==> config.mk <==
export PLATFORM = asap7
export DESIGN_NAME = pwm_drv
export DESIGN_NICKNAME = d
export VERILOG_FILES = /design/src/rtl/pwm_drv.sv
export SDC_FILE = /design/constraint.sdc
export NUM_CORES = 1
export LEC_CHECK = 0
export ABC_CLOCK_PERIOD_IN_PS = 340
export BUFFER_PORTS_ARGS = -buffer_cell BUFx2_ASAP7_75t_R
export CAP_MARGIN = 40
export CORE_MARGIN = 2
export CORE_UTILIZATION = 30
export CORNER = BC
export DETAILED_ROUTE_END_ITERATION = 16
export HOLD_SLACK_MARGIN = 10.0
export PLACE_DENSITY_LB_ADDON = 0.1
export SLEW_MARGIN = 15
export SYNTH_ARGS = -nofsm -noshare
export SYNTH_HDL_FRONTEND = slang
export SYNTH_SLANG_ARGS = --single-unit
export TNS_END_PERCENT = 10
==> constraint.sdc <==
# times in ps, capacitances in fF
create_clock -name clk -period 340 [get_ports clk]
set_clock_uncertainty 5 [all_clocks]
set_input_delay 17 -clock clk [delete_from_list [all_inputs] [get_ports clk]]
set_output_delay 17 -clock clk [all_outputs]
set_load 1 [all_outputs]
==> src/rtl/pwm_drv.sv <==
// Sign-magnitude H-bridge PWM driver: signed duty word -> forward/reverse channel
// with period-aligned updates and a dead period on every direction reversal.
`timescale 1ns/1ps
module pwm_drv #(
    parameter int DUTY_W    = 14,
    parameter int DEAD_PRDS = 1
) (
    input  logic                     clk,
    input  logic                     rst_n,
    input  logic signed [DUTY_W-1:0] duty,
    input  logic                     wrt_duty,
    output logic                     CH_A,
    output logic                     CH_B,
    output logic                     prd_strt,
    output logic                     duty_ack
);
    localparam int CNT_W = DUTY_W - 1;
    localparam int DC_W  = (DEAD_PRDS < 2) ? 1 : $clog2(DEAD_PRDS + 1);
    localparam logic [CNT_W-1:0] CNT_MAX   = '1;
    localparam logic [DC_W-1:0]  DEAD_INIT = DC_W'(DEAD_PRDS);

    typedef enum logic [1:0] {OFF, RUN_A, RUN_B, DEAD} state_e;
    typedef enum logic [1:0] {DIR_NONE, DIR_FWD, DIR_REV} dir_e;

    function automatic dir_e dir_of(input logic signed [DUTY_W-1:0] v);
        if (v == '0)
            dir_of = DIR_NONE;
        else if (v[DUTY_W-1])
            dir_of = DIR_REV;
        else
            dir_of = DIR_FWD;
    endfunction

    // Magnitude with saturation: the most negative word would need CNT_W+1 bits.
    function automatic logic [CNT_W-1:0] mag_of(input logic signed [DUTY_W-1:0] v);
        logic signed [DUTY_W:0] ext;
        logic signed [DUTY_W:0] neg;
        ext = {v[DUTY_W-1], v};
        neg = -ext;
        if (!v[DUTY_W-1])
            mag_of = v[CNT_W-1:0];
        else if (neg[DUTY_W-1])
            mag_of = CNT_MAX;
        else
            mag_of = neg[CNT_W-1:0];
    endfunction

    function automatic state_e run_state(input dir_e d);
        case (d)
            DIR_FWD: run_state = RUN_A;
            DIR_REV: run_state = RUN_B;
            default: run_state = OFF;
        endcase
    endfunction

    logic [CNT_W-1:0]         cnt_q, cnt_d;
    logic signed [DUTY_W-1:0] shadow_q, shadow_d;
    logic                     pend_q, pend_d;
    logic [CNT_W-1:0]         mag_q, mag_d;
    state_e                   state_q, state_d;
    logic [DC_W-1:0]          dead_q, dead_d;
    logic                     ch_a_q, ch_a_d;
    logic                     ch_b_q, ch_b_d;
    logic                     bnd;
    logic                     consume;
    dir_e                     tgt_dir;
    logic [CNT_W-1:0]         tgt_mag;

    always_comb begin
        cnt_d    = cnt_q + CNT_W'(1);
        bnd      = (cnt_q == CNT_MAX);
        tgt_dir  = dir_of(shadow_q);
        tgt_mag  = mag_of(shadow_q);
        state_d  = state_q;
        mag_d    = mag_q;
        dead_d   = dead_q;
        consume  = 1'b0;

        if (bnd) begin
            unique case (state_q)
                OFF: begin
                    if (pend_q) begin
                        consume = 1'b1;
                        state_d = run_state(tgt_dir);
                        mag_d   = tgt_mag;
                    end
                end
                RUN_A: begin
                    if (pend_q) begin
                        consume = 1'b1;
                        if (tgt_dir == DIR_REV) begin
                            state_d = DEAD;
                            dead_d  = DEAD_INIT;
                        end else begin
                            state_d = run_state(tgt_dir);
                            mag_d   = tgt_mag;
                        end
                    end
                end
                RUN_B: begin
                    if (pend_q) begin
                        consume = 1'b1;
                        if (tgt_dir == DIR_FWD) begin
                            state_d = DEAD;
                            dead_d  = DEAD_INIT;
                        end else begin
                            state_d = run_state(tgt_dir);
                            mag_d   = tgt_mag;
                        end
                    end
                end
                DEAD: begin
                    // Dead time is fixed; late writes only retarget the exit direction.
                    if (dead_q <= DC_W'(1)) begin
                        consume = pend_q;
                        state_d = run_state(tgt_dir);
                        mag_d   = tgt_mag;
                    end else begin
                        dead_d = dead_q - DC_W'(1);
                    end
                end
            endcase
        end

        // A strobe on the boundary cycle lands in the shadow after it was sampled.
        shadow_d = wrt_duty ? duty : shadow_q;
        pend_d   = wrt_duty | (pend_q & ~consume);

        ch_a_d = (state_d == RUN_A) && (cnt_d < mag_d);
        ch_b_d = (state_d == RUN_B) && (cnt_d < mag_d);
    end

    always_ff @(posedge clk or negedge rst_n) begin
        if (!rst_n) begin
            cnt_q    <= '0;
            shadow_q <= '0;
            pend_q   <= 1'b0;
            mag_q    <= '0;
            state_q  <= OFF;
            dead_q   <= '0;
            ch_a_q   <= 1'b0;
            ch_b_q   <= 1'b0;
        end else begin
            cnt_q    <= cnt_d;
            shadow_q <= shadow_d;
            pend_q   <= pend_d;
            mag_q    <= mag_d;
            state_q  <= state_d;
            dead_q   <= dead_d;
            ch_a_q   <= ch_a_d;
            ch_b_q   <= ch_b_d;
        end
    end

    assign CH_A     = ch_a_q;
    assign CH_B     = ch_b_q;
    assign prd_strt = (cnt_q == '0) & rst_n;
    assign duty_ack = bnd & consume;

endmodule

## Yosys cells after proc, flatten, opt, wreduce, memory -nomap -nowiden

Index checks and enable logic that the tools add are counted.

| cells by class | value |
|---|---|
| bitwise operators | 5 |
| multiplexer cells | 24 |
| reduce and logical (&&, ||, !) cells | 6 |
| $lt $le $gt $ge | 1 |
| eq/ne operators | 8 |
| add/subtract/negate cells | 2 |

Operators by type and width:

| operator | count |
|---|---|
| 13-bit 2-to-1 mux | 8 |
| 13-bit case mux with 4 select lines | 1 |
| 2-bit 2-to-1 mux | 9 |
| 14-bit zero test | 1 |
| 14-bit negator | 1 |
| 13-bit by 1-bit adder with 13-bit output (second input constant) | 1 |
| 13-bit == test (second input constant) | 1 |
| 13-bit zero test | 1 |
| 13-bit < comparator | 1 |
| 2-bit == test (second input constant) | 4 |
| 2-bit case mux with 4 select lines | 1 |
| 2-bit by 1-bit == test with 1-bit output (second input constant) | 3 |
| 2-bit case mux with 2 select lines | 1 |
| 1-bit AND | 3 |
| 1-bit 2-to-1 mux | 3 |
| 3-bit OR reduction | 1 |
| 1-bit logical AND | 2 |
| 2-bit zero test | 1 |
| 1-bit case mux with 2 select lines | 1 |
| 1-bit inverter | 1 |
| 1-bit OR | 1 |

| storage, ports and cells | value |
|---|---|
| flip-flop bits (word level) | 45 |
| output and inout port bits | 4 |
| logic and storage cells | 53 |
| input bits | 17 |

## Depth between registers and ports, before layout

Gate-level depths: netlist of run 1.

| depth | value |
|---|---|
| word-level depth | 10 |
| mapped depth | 13 |
| mapped depth without buffers | 10 |

## Worst setup path after synthesis of run 1

No wires, ideal clock.

| timing | value |
|---|---|
| kind | register to register |
| from | reg cnt_q[0] |
| to | reg ch_a_q, in the netlist CH_A |
| cell stages (with the launch flop) | 12 |
| clock period less this slack | 320.3 ps |
| setup time | 14.9 ps |
| arrival time | 300.4 ps |
| data required time | 320.1 ps |
| buffers on the path | 2 |
| path slack | 19.7 ps |
| path through | DFFASRHQNx1 -> OR4x1 -> BUFx6f -> OR4x1 -> OR2x2 -> BUFx4f -> OR3x1 -> OA211x2 -> OR3x1 -> AOI221x1 -> OR4x1 -> AND4x2 |

| on the way | value |
|---|---|
| cells in the longest elaborated chain, start to end | 4 |
| elaborated cells between the ends (all ways) | 7 |
| those cells by class | add/sub (1); order compare (1); eq/ne (2); mux (2); reduce/logical (1) |

RTL lines:

| what | RTL line | text |
|---|---|---|
| from (decl) | 56 | `logic [CNT_W-1:0] cnt_q, cnt_d;` |
| from (signal assigned) | 144 | `cnt_q <= cnt_d;` |
| parallel branches: the longest is 3 deep, another holds 13-bit by 1-bit adder with 13-bit output | -- |  |
| 1-bit logical AND (*) | 129 | `ch_a_d = (state_d == RUN_A) && (cnt_d < mag_d);` |
| via ch_a_d | 62 | `logic ch_a_q, ch_a_d;` |
| to (signal assigned) | 150 | `ch_a_q <= ch_a_d;` |
| to (decl) | 62 |  |

Mark *: on every way through the listed nets, which the timed path passes.
A chain may end at the register's enable or synchronous reset.

## Worst setup path in the final report of run 1

| timing | value |
|---|---|
| from | reg cnt_q[9] |
| to | reg ch_a_q, in the netlist CH_A |

The elaborated chain is that of the path after synthesis.

==> metrics list, run 1 <==
- The run finished with clean final reports.
- Number of clock buffers inserted by TritonCTS: 5
* Crit Reg-Reg Startpoint: cnt_q[9]
- Synthesized area: 50.67 um2
* Pwr/cell area: 6056 mW/mm2
- Relative area change from synthesis to final layout: 20.49%
* Fmax: 3.121 GHz
- Adding up every negative setup slack in the final design gives 0 ps.
- The tree built by TritonCTS fans out to 45 sinks.
- The worst pin sits at a relative slew slack of 64.80%.
* Share of flip-flops with an asynchronous set or reset: 100.0%
- Period minus WS final: 320.5 ps
* End point of the worst hold path: shadow_q[0]
* Hold WC Path Type: in2reg
- Port Buf Inserts: 20
- Summed over all cells, the static leakage comes to 33.66 nW.
* Tcrit/Tclk final: 94.25%
* Count of nets after finishing: 500
- Standard cell with the maximum stage delay on the critical path: DFFASRHQNx1_ASAP7_75t_R
* Cells after Synth: 365
* Slew @ Worst Pin: 112.6 ps
- Instance count after placement with tap cells included: 525
- R2r setup slk: 20 ps
- Entering global routing, the biggest net connects 46 pins.
* Cell depth of the worst flop-to-flop path: 11
- Hold violation total from the final report: 0
* Pre-CTS setup slack: 21.57 ps
* Class of the most critical setup path: reg2reg
* Count of fill cells added during filler insertion: 833
- Cell repeated most along the worst path: OR4x1_ASAP7_75t_R
- Required time of the worst setup path: 378 ps
* Reg2Reg Capture Point: CH_A
- Boundary pin count: 21
- Top cells by area in the synthesized netlist: DFFASRHQNx1_ASAP7_75t_R (34%), AO21x1_ASAP7_75t_R (6.4%), OA21x2_ASAP7_75t_R (4.6%)
* Count of final setup violators: 0
* Unique cell type count in the Yosys netlist: 41
* Library cell with the largest summed area after synthesis: DFFASRHQNx1_ASAP7_75t_R
- Setup repair after global routing missed its margin: false
- Worst VDD drop: 1.636 mV
- Measured on the finished design, the core utilization comes to 37.27%.
* Global route overflow: 0
* Critical-path maximum fanout: 20
- On the worst path, the slowest cell contributes a delay of 53 ps.
- Across the run, the number of max-cap violations was 0.
- Post-route ant nets: 0
* Prevailing post-synth register cell: DFFASRHQNx1_ASAP7_75t_R
* Via total after detailed routing: 3810
- Top cell type's share of synthesized area: 33.67%
- For this block, the initial DRC count from the detailed router was 89.
* Setup Fix Bufs, Post-CTS: 0
- Starting utilization of the core area: 30.94%
* First-pass GRT wire length: 1823 um
* Flop and latch count out of synthesis: 45
- In this run the core area contains 47 standard-cell rows.
- Top cells by count, synth: DFFASRHQNx1_ASAP7_75t_R (45), AO21x1_ASAP7_75t_R (37), INVx1_ASAP7_75t_R (28)
- Summed area of non-filler cells in the final layout: 61.05 um2
- STA puts the critical path data arrival time at 359 ps.
* WHS Path Cells: 2
- Syn. warnings: 1
* Sum of internal, switching and leakage power: 0.3697 mW
* Startpoint Class: register
* Floorplan die width: 17.00 um
* CP cell instances: OR4x1 -> OR4x1 -> NOR2x2 -> BUFx6f -> NAND2x1 -> AO221x1 -> AOI22x1 -> AND5x1 -> AOI221x1 -> OR4x1 -> AND4x2
- For this run, the number of standard cells in the final layout without fillers is 577.
* Vias per inst: 6.603
- The number of global-route vias before repair is 3412.
- Beginning of the worst hold path: wrt_duty
* DPL Wire Length: 906.2 um
- CORE AREA: 163.8 um2
- The number of buffers and inverters on the critical path is 1.
- In the routed design, unresolved DRC markers number 0.
- The congestion estimate from routability-driven global placement came to 0.5764.
- After detailed routing, the total wire length is 1161 um.
- Crit. End Element: register
- # diodes: 0
- GRT Util Overall: 4.987%
- Clock input transition at the sequential cells of the worst setup and hold paths: 20 ps
- Dividing the detail-routed wire length by the instance count gives 2.012 um.
- Number of detailed-routing iterations run before antenna repair: 4
* Share of cells above drive strength 1: 40.37%
- The final max-slew violation count is 0.
* Most common cell in the netlist: DFFASRHQNx1_ASAP7_75t_R
* Die area: 288.8 um2
- TritonCTS clock tree: done
- Broken down by cell family, the worst path's largest delay share belongs to simple AND/OR/NAND/NOR gates.
- Die Span Y: 17.00 um
- Summing the sequential cell areas from Yosys gives 33.67% of the chip area.
- Post-synthesis area per instance: 0.1388 um2
- In this run the cell area measured after placement is 56.95 um2.
- At the later pin of the worst-skew pair, clock insertion delay measures 45 ps.
- The longest clock path from root to sink contains 2 buffers.
* Maximum level of the CTS H-tree: 2
- Once routing completed, OpenROAD measured the worst setup slack at 19.54 ps.
- The tree is rooted in a BUFx4_ASAP7_75t_R.
- Final hold analysis gives a worst-case slack of 11.55 ps.
## cells by family after synthesis
| logic type | count (synthesis) | share of synthesized area [%] |
|---|---|---|
| compound gates | 129 | 30.33 |
| simple gates | 121 | 24.12 |
| buf+inv | 54 | 7.165 |
| flops | 45 | 33.67 |
| xor+xnor | 13 | 4.115 |
| fa+ha+maj | 2 | 0.5180 |
| other cells | 1 | 0.08633 |
## how the worst max path moves through the flow
stage	startpoint	endpoint	slack [ps]	cells after the start
after global routing	cnt_q[9]	CH_A	9	11
final	cnt_q[9]	CH_A	20	11
after global placement	cnt_q[7]	CH_A	24	11
after CTS	cnt_q[9]	CH_A	20	11
after detailed placement	cnt_q[9]	CH_A	22	11
after floorplan	cnt_q[0]	CH_A	20	11
## registers in the layout, indices dropped and copies added, names as in the netlist
signal,cells
mag_q,13
cnt_q,13
pend_q,1
CH_A,1
state_q,2
CH_B,1
shadow_q,14
## what timing repair did
item                                    4_1_cts  5_1_grt
hold buffers                                 45        0
gates resized for setup                       0        0
endpoints found under the hold margin        59        0
endpoints found under the setup margin        0        0
## report_power, final
part / switching, mW / internal (mW) / total [mW]
Combinational: 0.0538 / 0.0523 / 0.106
Clock: 0.0670 / 0.0568 / 0.124
Sequential: 0.00481 / 0.135 / 0.140
## layout by cell type (no fill, tap or decap), types with 3 or more instances in the layout
master	n
OR2x2_ASAP7_75t_R	7
OA22x2_ASAP7_75t_R	13
AOI21x1_ASAP7_75t_R	7
INVx1_ASAP7_75t_R	28
NOR3x1_ASAP7_75t_R	5
OR3x1_ASAP7_75t_R	16
OA21x2_ASAP7_75t_R	23
BUFx3_ASAP7_75t_R	26
BUFx2_ASAP7_75t_R	65
AO21x1_ASAP7_75t_R	37
OAI21x1_ASAP7_75t_R	11
AO32x1_ASAP7_75t_R	3
AND4x1_ASAP7_75t_R	9
AND3x1_ASAP7_75t_R	8
OR4x1_ASAP7_75t_R	5
XNOR2x2_ASAP7_75t_R	6
TIEHIx1_ASAP7_75t_R	45
XOR2x2_ASAP7_75t_R	7
AND2x2_ASAP7_75t_R	21
NAND3x1_ASAP7_75t_R	4
AO221x1_ASAP7_75t_R	10
NOR2x1_ASAP7_75t_R	21
NAND2x1_ASAP7_75t_R	17
OA211x2_ASAP7_75t_R	4
AO22x1_ASAP7_75t_R	3
AND5x2_ASAP7_75t_R	3
BUFx4_ASAP7_75t_R	5
OAI22x1_ASAP7_75t_R	4
DFFASRHQNx1_ASAP7_75t_R	45
AOI211x1_ASAP7_75t_R	4
## worst reg2reg max path: cells and delay by family, from the launching register on
family                 cells  stage delay (ps)
buffers and inverters      1               26
AOI/OAI and AO/OA          3               52
and+or+nand+nor            7              184
DFF                        1               53
## metal layers
layer	up-vias	routed length, um	part of all wire, %	GRT usage, %
M1	1503	-	-	-
M2	2165	511	44	11.61
M3	131	563	48	10.02
M4	11	69	5.9	1.619
M5	0	17	1.5	0.8633
M6	0	0	0	0
M7	-	0	0	0
## area by class of cell
| type | instances | area (um2) | area share (%) |
|---|---|---|---|
| clock buffers | 6 | 0.7436 | 1.218 |
| clock inverters | 1 | 0.07290 | 0.1194 |
| inverters | 28 | 1.225 | 2.006 |
| multi-input cells | 265 | 29.93 | 49.03 |
| flip-flops and latches | 45 | 17.06 | 27.94 |
| well taps | 94 | 2.741 | 4.490 |
| tie cells | 45 | 1.968 | 3.224 |
| repair buffers | 93 | 7.305 | 11.97 |
No activity file was read; power rests on OpenSTA's default activity.
==> run 2: changes to the inputs <==
- ABC_AREA: unset -> 1
==> run 2 against run 1 <==
  * Worst setup slack improved by 1.4 ps
  * Non-clock buffer count decreased by 3
  * Core utilization decreased by 0.34 points
  * Largest power group unchanged
  * Register-to-register slack about the same
  * Critical path type unchanged
  * Clock power decreased by 6%
  * Combinational power increased by 24%
  * Sequential power about the same
  * Area after synthesis increased by 13%
  * Worst hold slack got worse by 0.38 ps
  * Routed wire length increased by 6.1%
  * Power increased by 4.5%
==> metrics list, run 2 <==
- Result of the run: finished, final reports clean
- Counting cells, the worst reg-to-reg path comes to 15.
- Number of global-route vias before repair: 3880
- Class of the most critical setup path: reg2reg
- Relative area change from synthesis to final layout: 19.58%
- Via total after detailed routing: 4118
* Maximum Capacitance Violations: 0
- In this run the vertical extent of the chip is 17.81 um.
- The register with the most flip-flops in the layout has 14 of them.
- Across the VDD grid, the largest voltage drop is 1.839 mV.
- At the worst endpoint, the arrival time is 346 ps.
- R2r setup slk: 21 ps
- Entering global routing, the biggest net connects 46 pins.
- Once detail routing completed, the nets flagged for antenna violations numbered 0.
* Residual DRC count: 0
- By area the synthesized netlist is led by DFFASRHQNx1_ASAP7_75t_R (30%), NOR2x1_ASAP7_75t_R (11%), NAND2x1_ASAP7_75t_R (9.0%).
* Number of buffers added to fix hold violations after cts: 44
* Number of gates given a new drive strength after cts: 0
* Top cells by count, synth: NOR2x1_ASAP7_75t_R (71), INVx1_ASAP7_75t_R (69), NAND2x1_ASAP7_75t_R (59)
- STA classifies the critical path endpoint as a register.
* Flop and latch count out of synthesis: 45
* GRT Util Overall: 4.862%
- Wirelength, routed: 1232 um
* Library cell with the largest summed area after synthesis: DFFASRHQNx1_ASAP7_75t_R
- Share of cells above drive strength 1: 26.26%
- Crit path buf inv count: 1
- Once the floorplan was initialized, standard cells occupied 30.89% of the core.
- TritonCTS clock tree: done
- Detailed-route wire length per cell: 1.775 um
- Summed over all nets, the half-perimeter wirelength after detailed placement is 980.1 um.
- Along the worst path, the maximum fanout reaches 6.
* First-pass GRT wire length: 1998 um
* Most common cell in the netlist: NOR2x1_ASAP7_75t_R
- Prevailing post-synth register cell: DFFASRHQNx1_ASAP7_75t_R
* Number of placement rows: 50
* Startpoint Class: register
- In this design, the critical path's most frequently occurring cell is NAND2x1_ASAP7_75t_R.
- Number of detailed-routing iterations run before antenna repair: 2
- 0 antenna diodes ended up in the layout.
- The number of setup buffers added after CTS is 0.
- Summed area of non-filler cells in the final layout: 68.39 um2
* Commonest cells after routing, fill and taps aside: NOR2x1_ASAP7_75t_R (71), INVx1_ASAP7_75t_R (69), BUFx2_ASAP7_75t_R (65), NAND2x1_ASAP7_75t_R (59)
* Count of fill cells added during filler insertion: 945
* Static Leakage: 38.27 nW
* Standard cell with the maximum stage delay on the critical path: DFFASRHQNx1_ASAP7_75t_R
- Once placement finished, the instance area stood at 64.43 um2.
* Remaining max-slew budget at the tightest pin: 63.43%
- Slew @ Worst Pin: 117.0 ps
- Summing every instance area after synthesis gives 57.20 um2.
* Syn. warnings: 1
- Initial DRC count: 70
- The worst register-to-register path ends at CH_B.
- Setup violations remaining at the end of the flow were counted as 0.
* Pwr/cell area: 5651 mW/mm2
- Setup repair after global routing left no endpoint under its margin.
- TritonCTS created 5 clock buffers.
- Counting every sink on the clock net gives 45.
* Routability congestion estimate: 0.5783
- The clock passes through at most 2 buffers.
- Clock-pin slew was measured on the worst setup and hold paths at 22 ps.
* Required time of the worst setup path: 367 ps
* CORE AREA: 185.2 um2
- In this run the number of H-tree levels came out at 2.
* Crit path max-delay family: simple AND/OR/NAND/NOR gates
- Count of nets after finishing: 610
- Summing all flip-flop and latch instances after layout gives 17.06 um2.
* Hold violation total from the final report: 0
- The path class of the tightest hold or removal check is in2async.
- For this run, the slowest stage of the critical path takes 52 ps.
- Startpoint of the worst setup timing path: shadow_q[2]
- The startpoint identified for the worst register-to-register timing path is shadow_q[2].
- Averaged over all synthesized cells, the footprint is 0.1217 um2.
* Top cell type's share of synthesized area: 29.82%
- The register with the most flip-flops in the final layout is shadow_q.
- Top Registers: shadow_q x14, cnt_q x13, mag_q x13
- The number of different library cells used by synthesis comes to 31.
- After detailed routing, the number of vias per cell comes to 5.934.
* Global route overflow: 0
- Cells after Synth: 470
- Tcrit/Tclk final: 93.83%
* Fmax: 3.135 GHz
- Sequential cells were found to cover 29.82% of the synthesized design area.
- Most common cell after layout, fill and taps aside: NOR2x1_ASAP7_75t_R
- Floorplan die width: 17.81 um
- The die covers 317.1 um2.
- Boundary pin count: 21
* Area of combinational cells with multiple inputs: 35.62 um2
* Setup_tns: 0 ps
- Share of flip-flops with an asynchronous set or reset: 100.0%
* Port Buf Inserts: 20
- CTS root buf: BUFx4_ASAP7_75t_R
* CP cell instances: NAND2x1 -> NOR2x2 -> NAND2x2 -> OAI21x1 -> AOI21x1 -> INVx1 -> NAND2x1 -> NAND2x1 -> NAND3x1 -> NAND2x1 -> NOR2x1 -> NOR2x1 -> NAND2x1 -> NOR2x2 -> NOR3x1
- Period minus WS final: 319.0 ps
- The final max-slew violation count was 0.
- Clk Latency, worst-skew pair: 45 ps
run 2: changes by cell type after synthesis, sizes merged, moves of 11 or more:
cell	before	now
NOR2	22	74
NAND2	17	61
INV	28	70
AOI21	7	35
OAI21	11	37
OR3	16	0
OA22	13	0
XOR2	7	19
OA21	23	12
run 2: worst max-delay path by stage:
| stage | end | slack [ps] | cells after the start |
|---|---|---|---|
| floorplan | CH_A | 30 | 16 |
| global placement | CH_B | 24 | 15 |
| detailed placement | CH_B | 21 | 15 |
| CTS | CH_B | 18 | 15 |
| global route | CH_A | 2 | 15 |
| finish | CH_B | 21 | 15 |
run 2: power by group:
group	switching, mW	internal, mW
Sequential	0.00551	0.134
Combinational	0.0732	0.0576
Clock	0.0730	0.0430
run 2: routing by layer:
metal	routed length (um)	global-route usage, %
M7	0	0
M6	0	0
M5	15	0.9034
M4	55	1.244
M3	619	9.907
M2	541	11.41
run 2: area by class of cell:
class	count	share of cell area (%)
tie	45	2.878
inverter	70	4.498
timing repair buffer	90	10.23
tap	100	4.263
multi-input combinational	336	52.08
clock inverter	2	0.2558
sequential	45	24.94
clock buffer	6	0.8527
run 2: stage by stage:
stage | setup WS [ps] | instances | util, % | hold WS [ps] | power, mW
floorplan | 30.33 | 514 | - | -4.904 | 0.2382
global placement | 24.08 | 642 | 34.80 | 25.87 | 0.2619
detailed placement | 20.88 | 642 | 34.80 | 26.05 | 0.2621
CTS | 17.97 | 694 | 36.94 | 10.43 | 0.3914
global route | 1.685 | 694 | 36.94 | 10.60 | 0.4040
finish | 20.98 | 694 | 36.94 | 11.17 | 0.3865
run 2: logic make-up (layout without fill, tap and decap cells):
| family | Yosys count | after routing | share of synthesized area, % |
|---|---|---|---|
| AND/OR/NAND/NOR | 178 | 178 | 29.98 |
| flip-flops | 45 | 45 | 29.82 |
| AO/OA/AOI/OAI | 132 | 132 | 24.93 |
| other | 1 | 45 | 0.07647 |
| buffers and inverters | 88 | 168 | 7.826 |
| XOR/XNOR | 26 | 26 | 7.367 |
run 2: worst min-delay path: cells and delay by family:
| family | cells | cell delay (ps) |
|---|---|---|
| buffers and inverters | 4 | 73 |
==> run 3: changes to the inputs <==
==> constraint.sdc (replaced) <==
# times in ps, capacitances in fF
create_clock -name clk -period 340 [get_ports clk]
set_clock_uncertainty 5 [all_clocks]
set_input_delay 0 -clock clk [delete_from_list [all_inputs] [get_ports clk]]
set_output_delay 0 -clock clk [all_outputs]
set_load 1 [all_outputs]
==> run 3 against run 2 <==
  * Worst hold slack better by 5.7 ps
  * Sequential power hardly changed
  * Sequential cell count stayed put
  * Largest power group unchanged
  * Combinational power is 6% higher
  * Clock-buffer cell count stayed put
  * Highest routed layer unchanged
  * Critical path type unchanged
  * Global-route usage is 0.16 points higher
  * Via count is 3.9% higher
==> metrics list, run 3 (synthesis gave the netlist of run 2 again) <==
- After floorplanning, the core was sized to cover 185.2 um2.
- Static Leakage: 39.62 nW
- The number of global-route vias before repair is 3998.
- Largest register FFs: 14
- Die area: 317.1 um2
- After detailed routing, the number of remaining DRC violations is 0.
- M2 global-route usage: 12.11%
- For this block, wires on M2 add up to 571 um.
- In this run the power density over the cells is 5593 mW/mm2.
* Count of nets after finishing: 641
- Tcrit/Tclk final: 94.61%
* Number of detailed-routing iterations run before antenna repair: 2
* # diodes: 0
* Vias per inst: 5.903
* Critical-path maximum fanout: 6
- Hold WC Path Type: in2reg
- Leaving out fill and tap cells, the most frequent cell in the layout is BUFx2_ASAP7_75t_R.
- Startpoint Class: register
* Fmax: 3.109 GHz
* CTS root buf: BUFx4_ASAP7_75t_R
* Via total after detailed routing: 4280
- M3 global-route usage: 9.981%
- Setup Fix Bufs, Post-CTS: 0
* Standard cell with the maximum stage delay on the critical path: DFFASRHQNx1_ASAP7_75t_R
- Clock-pin slew was measured on the worst setup and hold paths at 21 ps.
- The run finished with clean final reports.
* Top Registers: shadow_q x14, cnt_q x13, mag_q x13
- For this design, the CTS-stage hold fixing added 75 buffers.
- Setup violations remaining at the end of the flow were counted as 0.
* Period minus WS final: 321.7 ps
- Number of placement rows: 50
- Detailed placement ended at an HPWL of 980.7 um.
- In the layout the commonest cells are BUFx2_ASAP7_75t_R (96), NOR2x1_ASAP7_75t_R (71), INVx1_ASAP7_75t_R (69), NAND2x1_ASAP7_75t_R (59).
* Share of cells above drive strength 1: 29.92%
* CP cell instances: NAND2x1 -> NOR2x2 -> NAND2x2 -> OAI21x1 -> AOI21x1 -> INVx1 -> NAND2x1 -> NAND2x1 -> NAND3x1 -> NAND2x1 -> NOR2x1 -> NOR2x1 -> NAND2x1 -> NOR2x2 -> NOR3x1
- In this design, the stage delay of the slowest critical-path cell is 52 ps.
- Timing analysis after detailed placement gives a worst setup slack of 20.19 ps.
* Crit Reg-Reg Startpoint: shadow_q[2]
* Global route overflow: 0
- The critical path is of the reg2reg type.
- Startpoint of the worst setup timing path: shadow_q[2]
- Number of clock buffers inserted by TritonCTS: 5
* Cell depth of the worst flop-to-flop path: 15
- The design draws 0.3952 mW.
- Grt peak-use layer: M2
* Total internal power: 0.2407 mW
- Boundary pin count: 21
- Worst hold margin: 16.89 ps
- Final critical-path setup slack: 18.32 ps
- Detailed-route wire length per cell: 1.759 um
* Post-route ant nets: 0
- Starting utilization of the core area: 30.89%
- The worst pin sits at a relative slew slack of 51.94%.
- Of the total power, combinational logic draws 35.1%.
- Maximum Capacitance Violations: 0
- Worst Setup EP: CH_A
- Routed M4 length: 57 um
- Maximum level of the CTS H-tree: 2
- The worst register-to-register path ends at CH_A.
- Port Buf Inserts: 20
* GRT Util Overall: 5.022%
- Worst VDD drop: 1.930 mV
- Required time of the worst setup path: 368 ps
- In this run the power spent charging and discharging nets is 0.1544 mW.
* Number of gates given a new drive strength after cts: 0
- Largest register by flop count: shadow_q
- Relative area change from synthesis to final layout: 23.53%
- The number of hold violations in the final report came to 0.
- On the critical path the largest part of the delay comes from simple AND/OR/NAND/NOR gates.
- Slew Viols, Final: 0
- Crit. End Element: register
* Wirelength, routed: 1275 um
* Crit path buf inv count: 1
* Proportion of total power due to net switching: 39.08%
- Entering global routing, the biggest net connects 46 pins.
- Worst Path Arrival: 349 ps
- The floorplan step set the die height to 17.81 um.
- The clock passes through at most 2 buffers.
- Setup total negative slack on the finished layout was measured at 0 ps.
- Num Clock Sinks: 45
* Wire length on M3: 631 um
- Initial DRC count: 103
- Grt M4 use: 1.293%
- Setup repair after global routing missed its margin: false
- Counting stages on the worst path, the most repeated cell is NAND2x1_ASAP7_75t_R.
- Number of stages on the worst setup path: 15
- The congestion estimate from routability-driven global placement came to 0.5721.
* Fraction of power consumed by the clock network: 29.5%
- At the pin with the least slew margin, the transition time is 153.8 ps.
* Floorplan die width: 17.81 um
- Clk Latency, worst-skew pair: 45 ps
* First-pass GRT wire length: 2067 um
* R2r setup slk: 18 ps
* TritonCTS clock tree: done
* Share of power burned in registers: 35.4%
## run 3: cell types whose count changed in the layout (fill, tap and decap cells not counted), sizes merged
cell and change:
BUF +31
## run 3: per-layer routing
layer,share of wire (%),vias to the layer above
M1,-,1757
M7,0,-
M2,45,2393
M6,0,0
M5,1.1,0
M3,49,118
M4,4.5,12
## run 3: tightest hold or removal path: stages
cell and delay [ps]:
BUFx2_ASAP7_75t_R 10, BUFx2_ASAP7_75t_R 33, AO21x1_ASAP7_75t_R 25, BUFx2_ASAP7_75t_R 12
## run 3: worst min path at each step
stage	startpoint	end	slack, ps	cells after the start
after floorplan	rst_n	CH_A	-22	0
after global placement	duty[12]	shadow_q[12]	9	2
after detailed placement	duty[4]	shadow_q[4]	9	2
after CTS	duty[10]	shadow_q[10]	17	7
final	wrt_duty	shadow_q[1]	17	4
after global routing	wrt_duty	shadow_q[0]	18	4
## run 3: power by group through the flow
stage          clock network [mW]  logic (mW)  registers, mW
4_1_cts                     0.122       0.139          0.140
6_report                    0.117       0.139          0.140
3_3_place_gp                    0       0.118          0.144
3_5_place_dp                    0       0.118          0.144
2_1_floorplan                   0      0.0929          0.145
5_1_grt                     0.127       0.147          0.140
## run 3: layout make-up
cell class | count | area, um2
fill | 996 | 114.5
multi-input combinational | 336 | 35.62
sequential | 45 | 17.06
timing repair buffer | 121 | 9.258
inverter | 70 | 3.076
tap | 100 | 2.916
tie | 45 | 1.968
clock buffer | 6 | 0.5832
clock inverter | 2 | 0.1750
## run 3: metrics by stage
| step | cells | util [%] | instance area, um2 |
|---|---|---|---|
| floorplan | 514 | - | 59.12 |
| global placement | 642 | 34.80 | 64.43 |
| detailed placement | 642 | 34.80 | 64.43 |
| CTS | 725 | 38.16 | 70.65 |
| global route | 725 | 38.16 | 70.65 |
| finish | 725 | 38.16 | 70.65 |
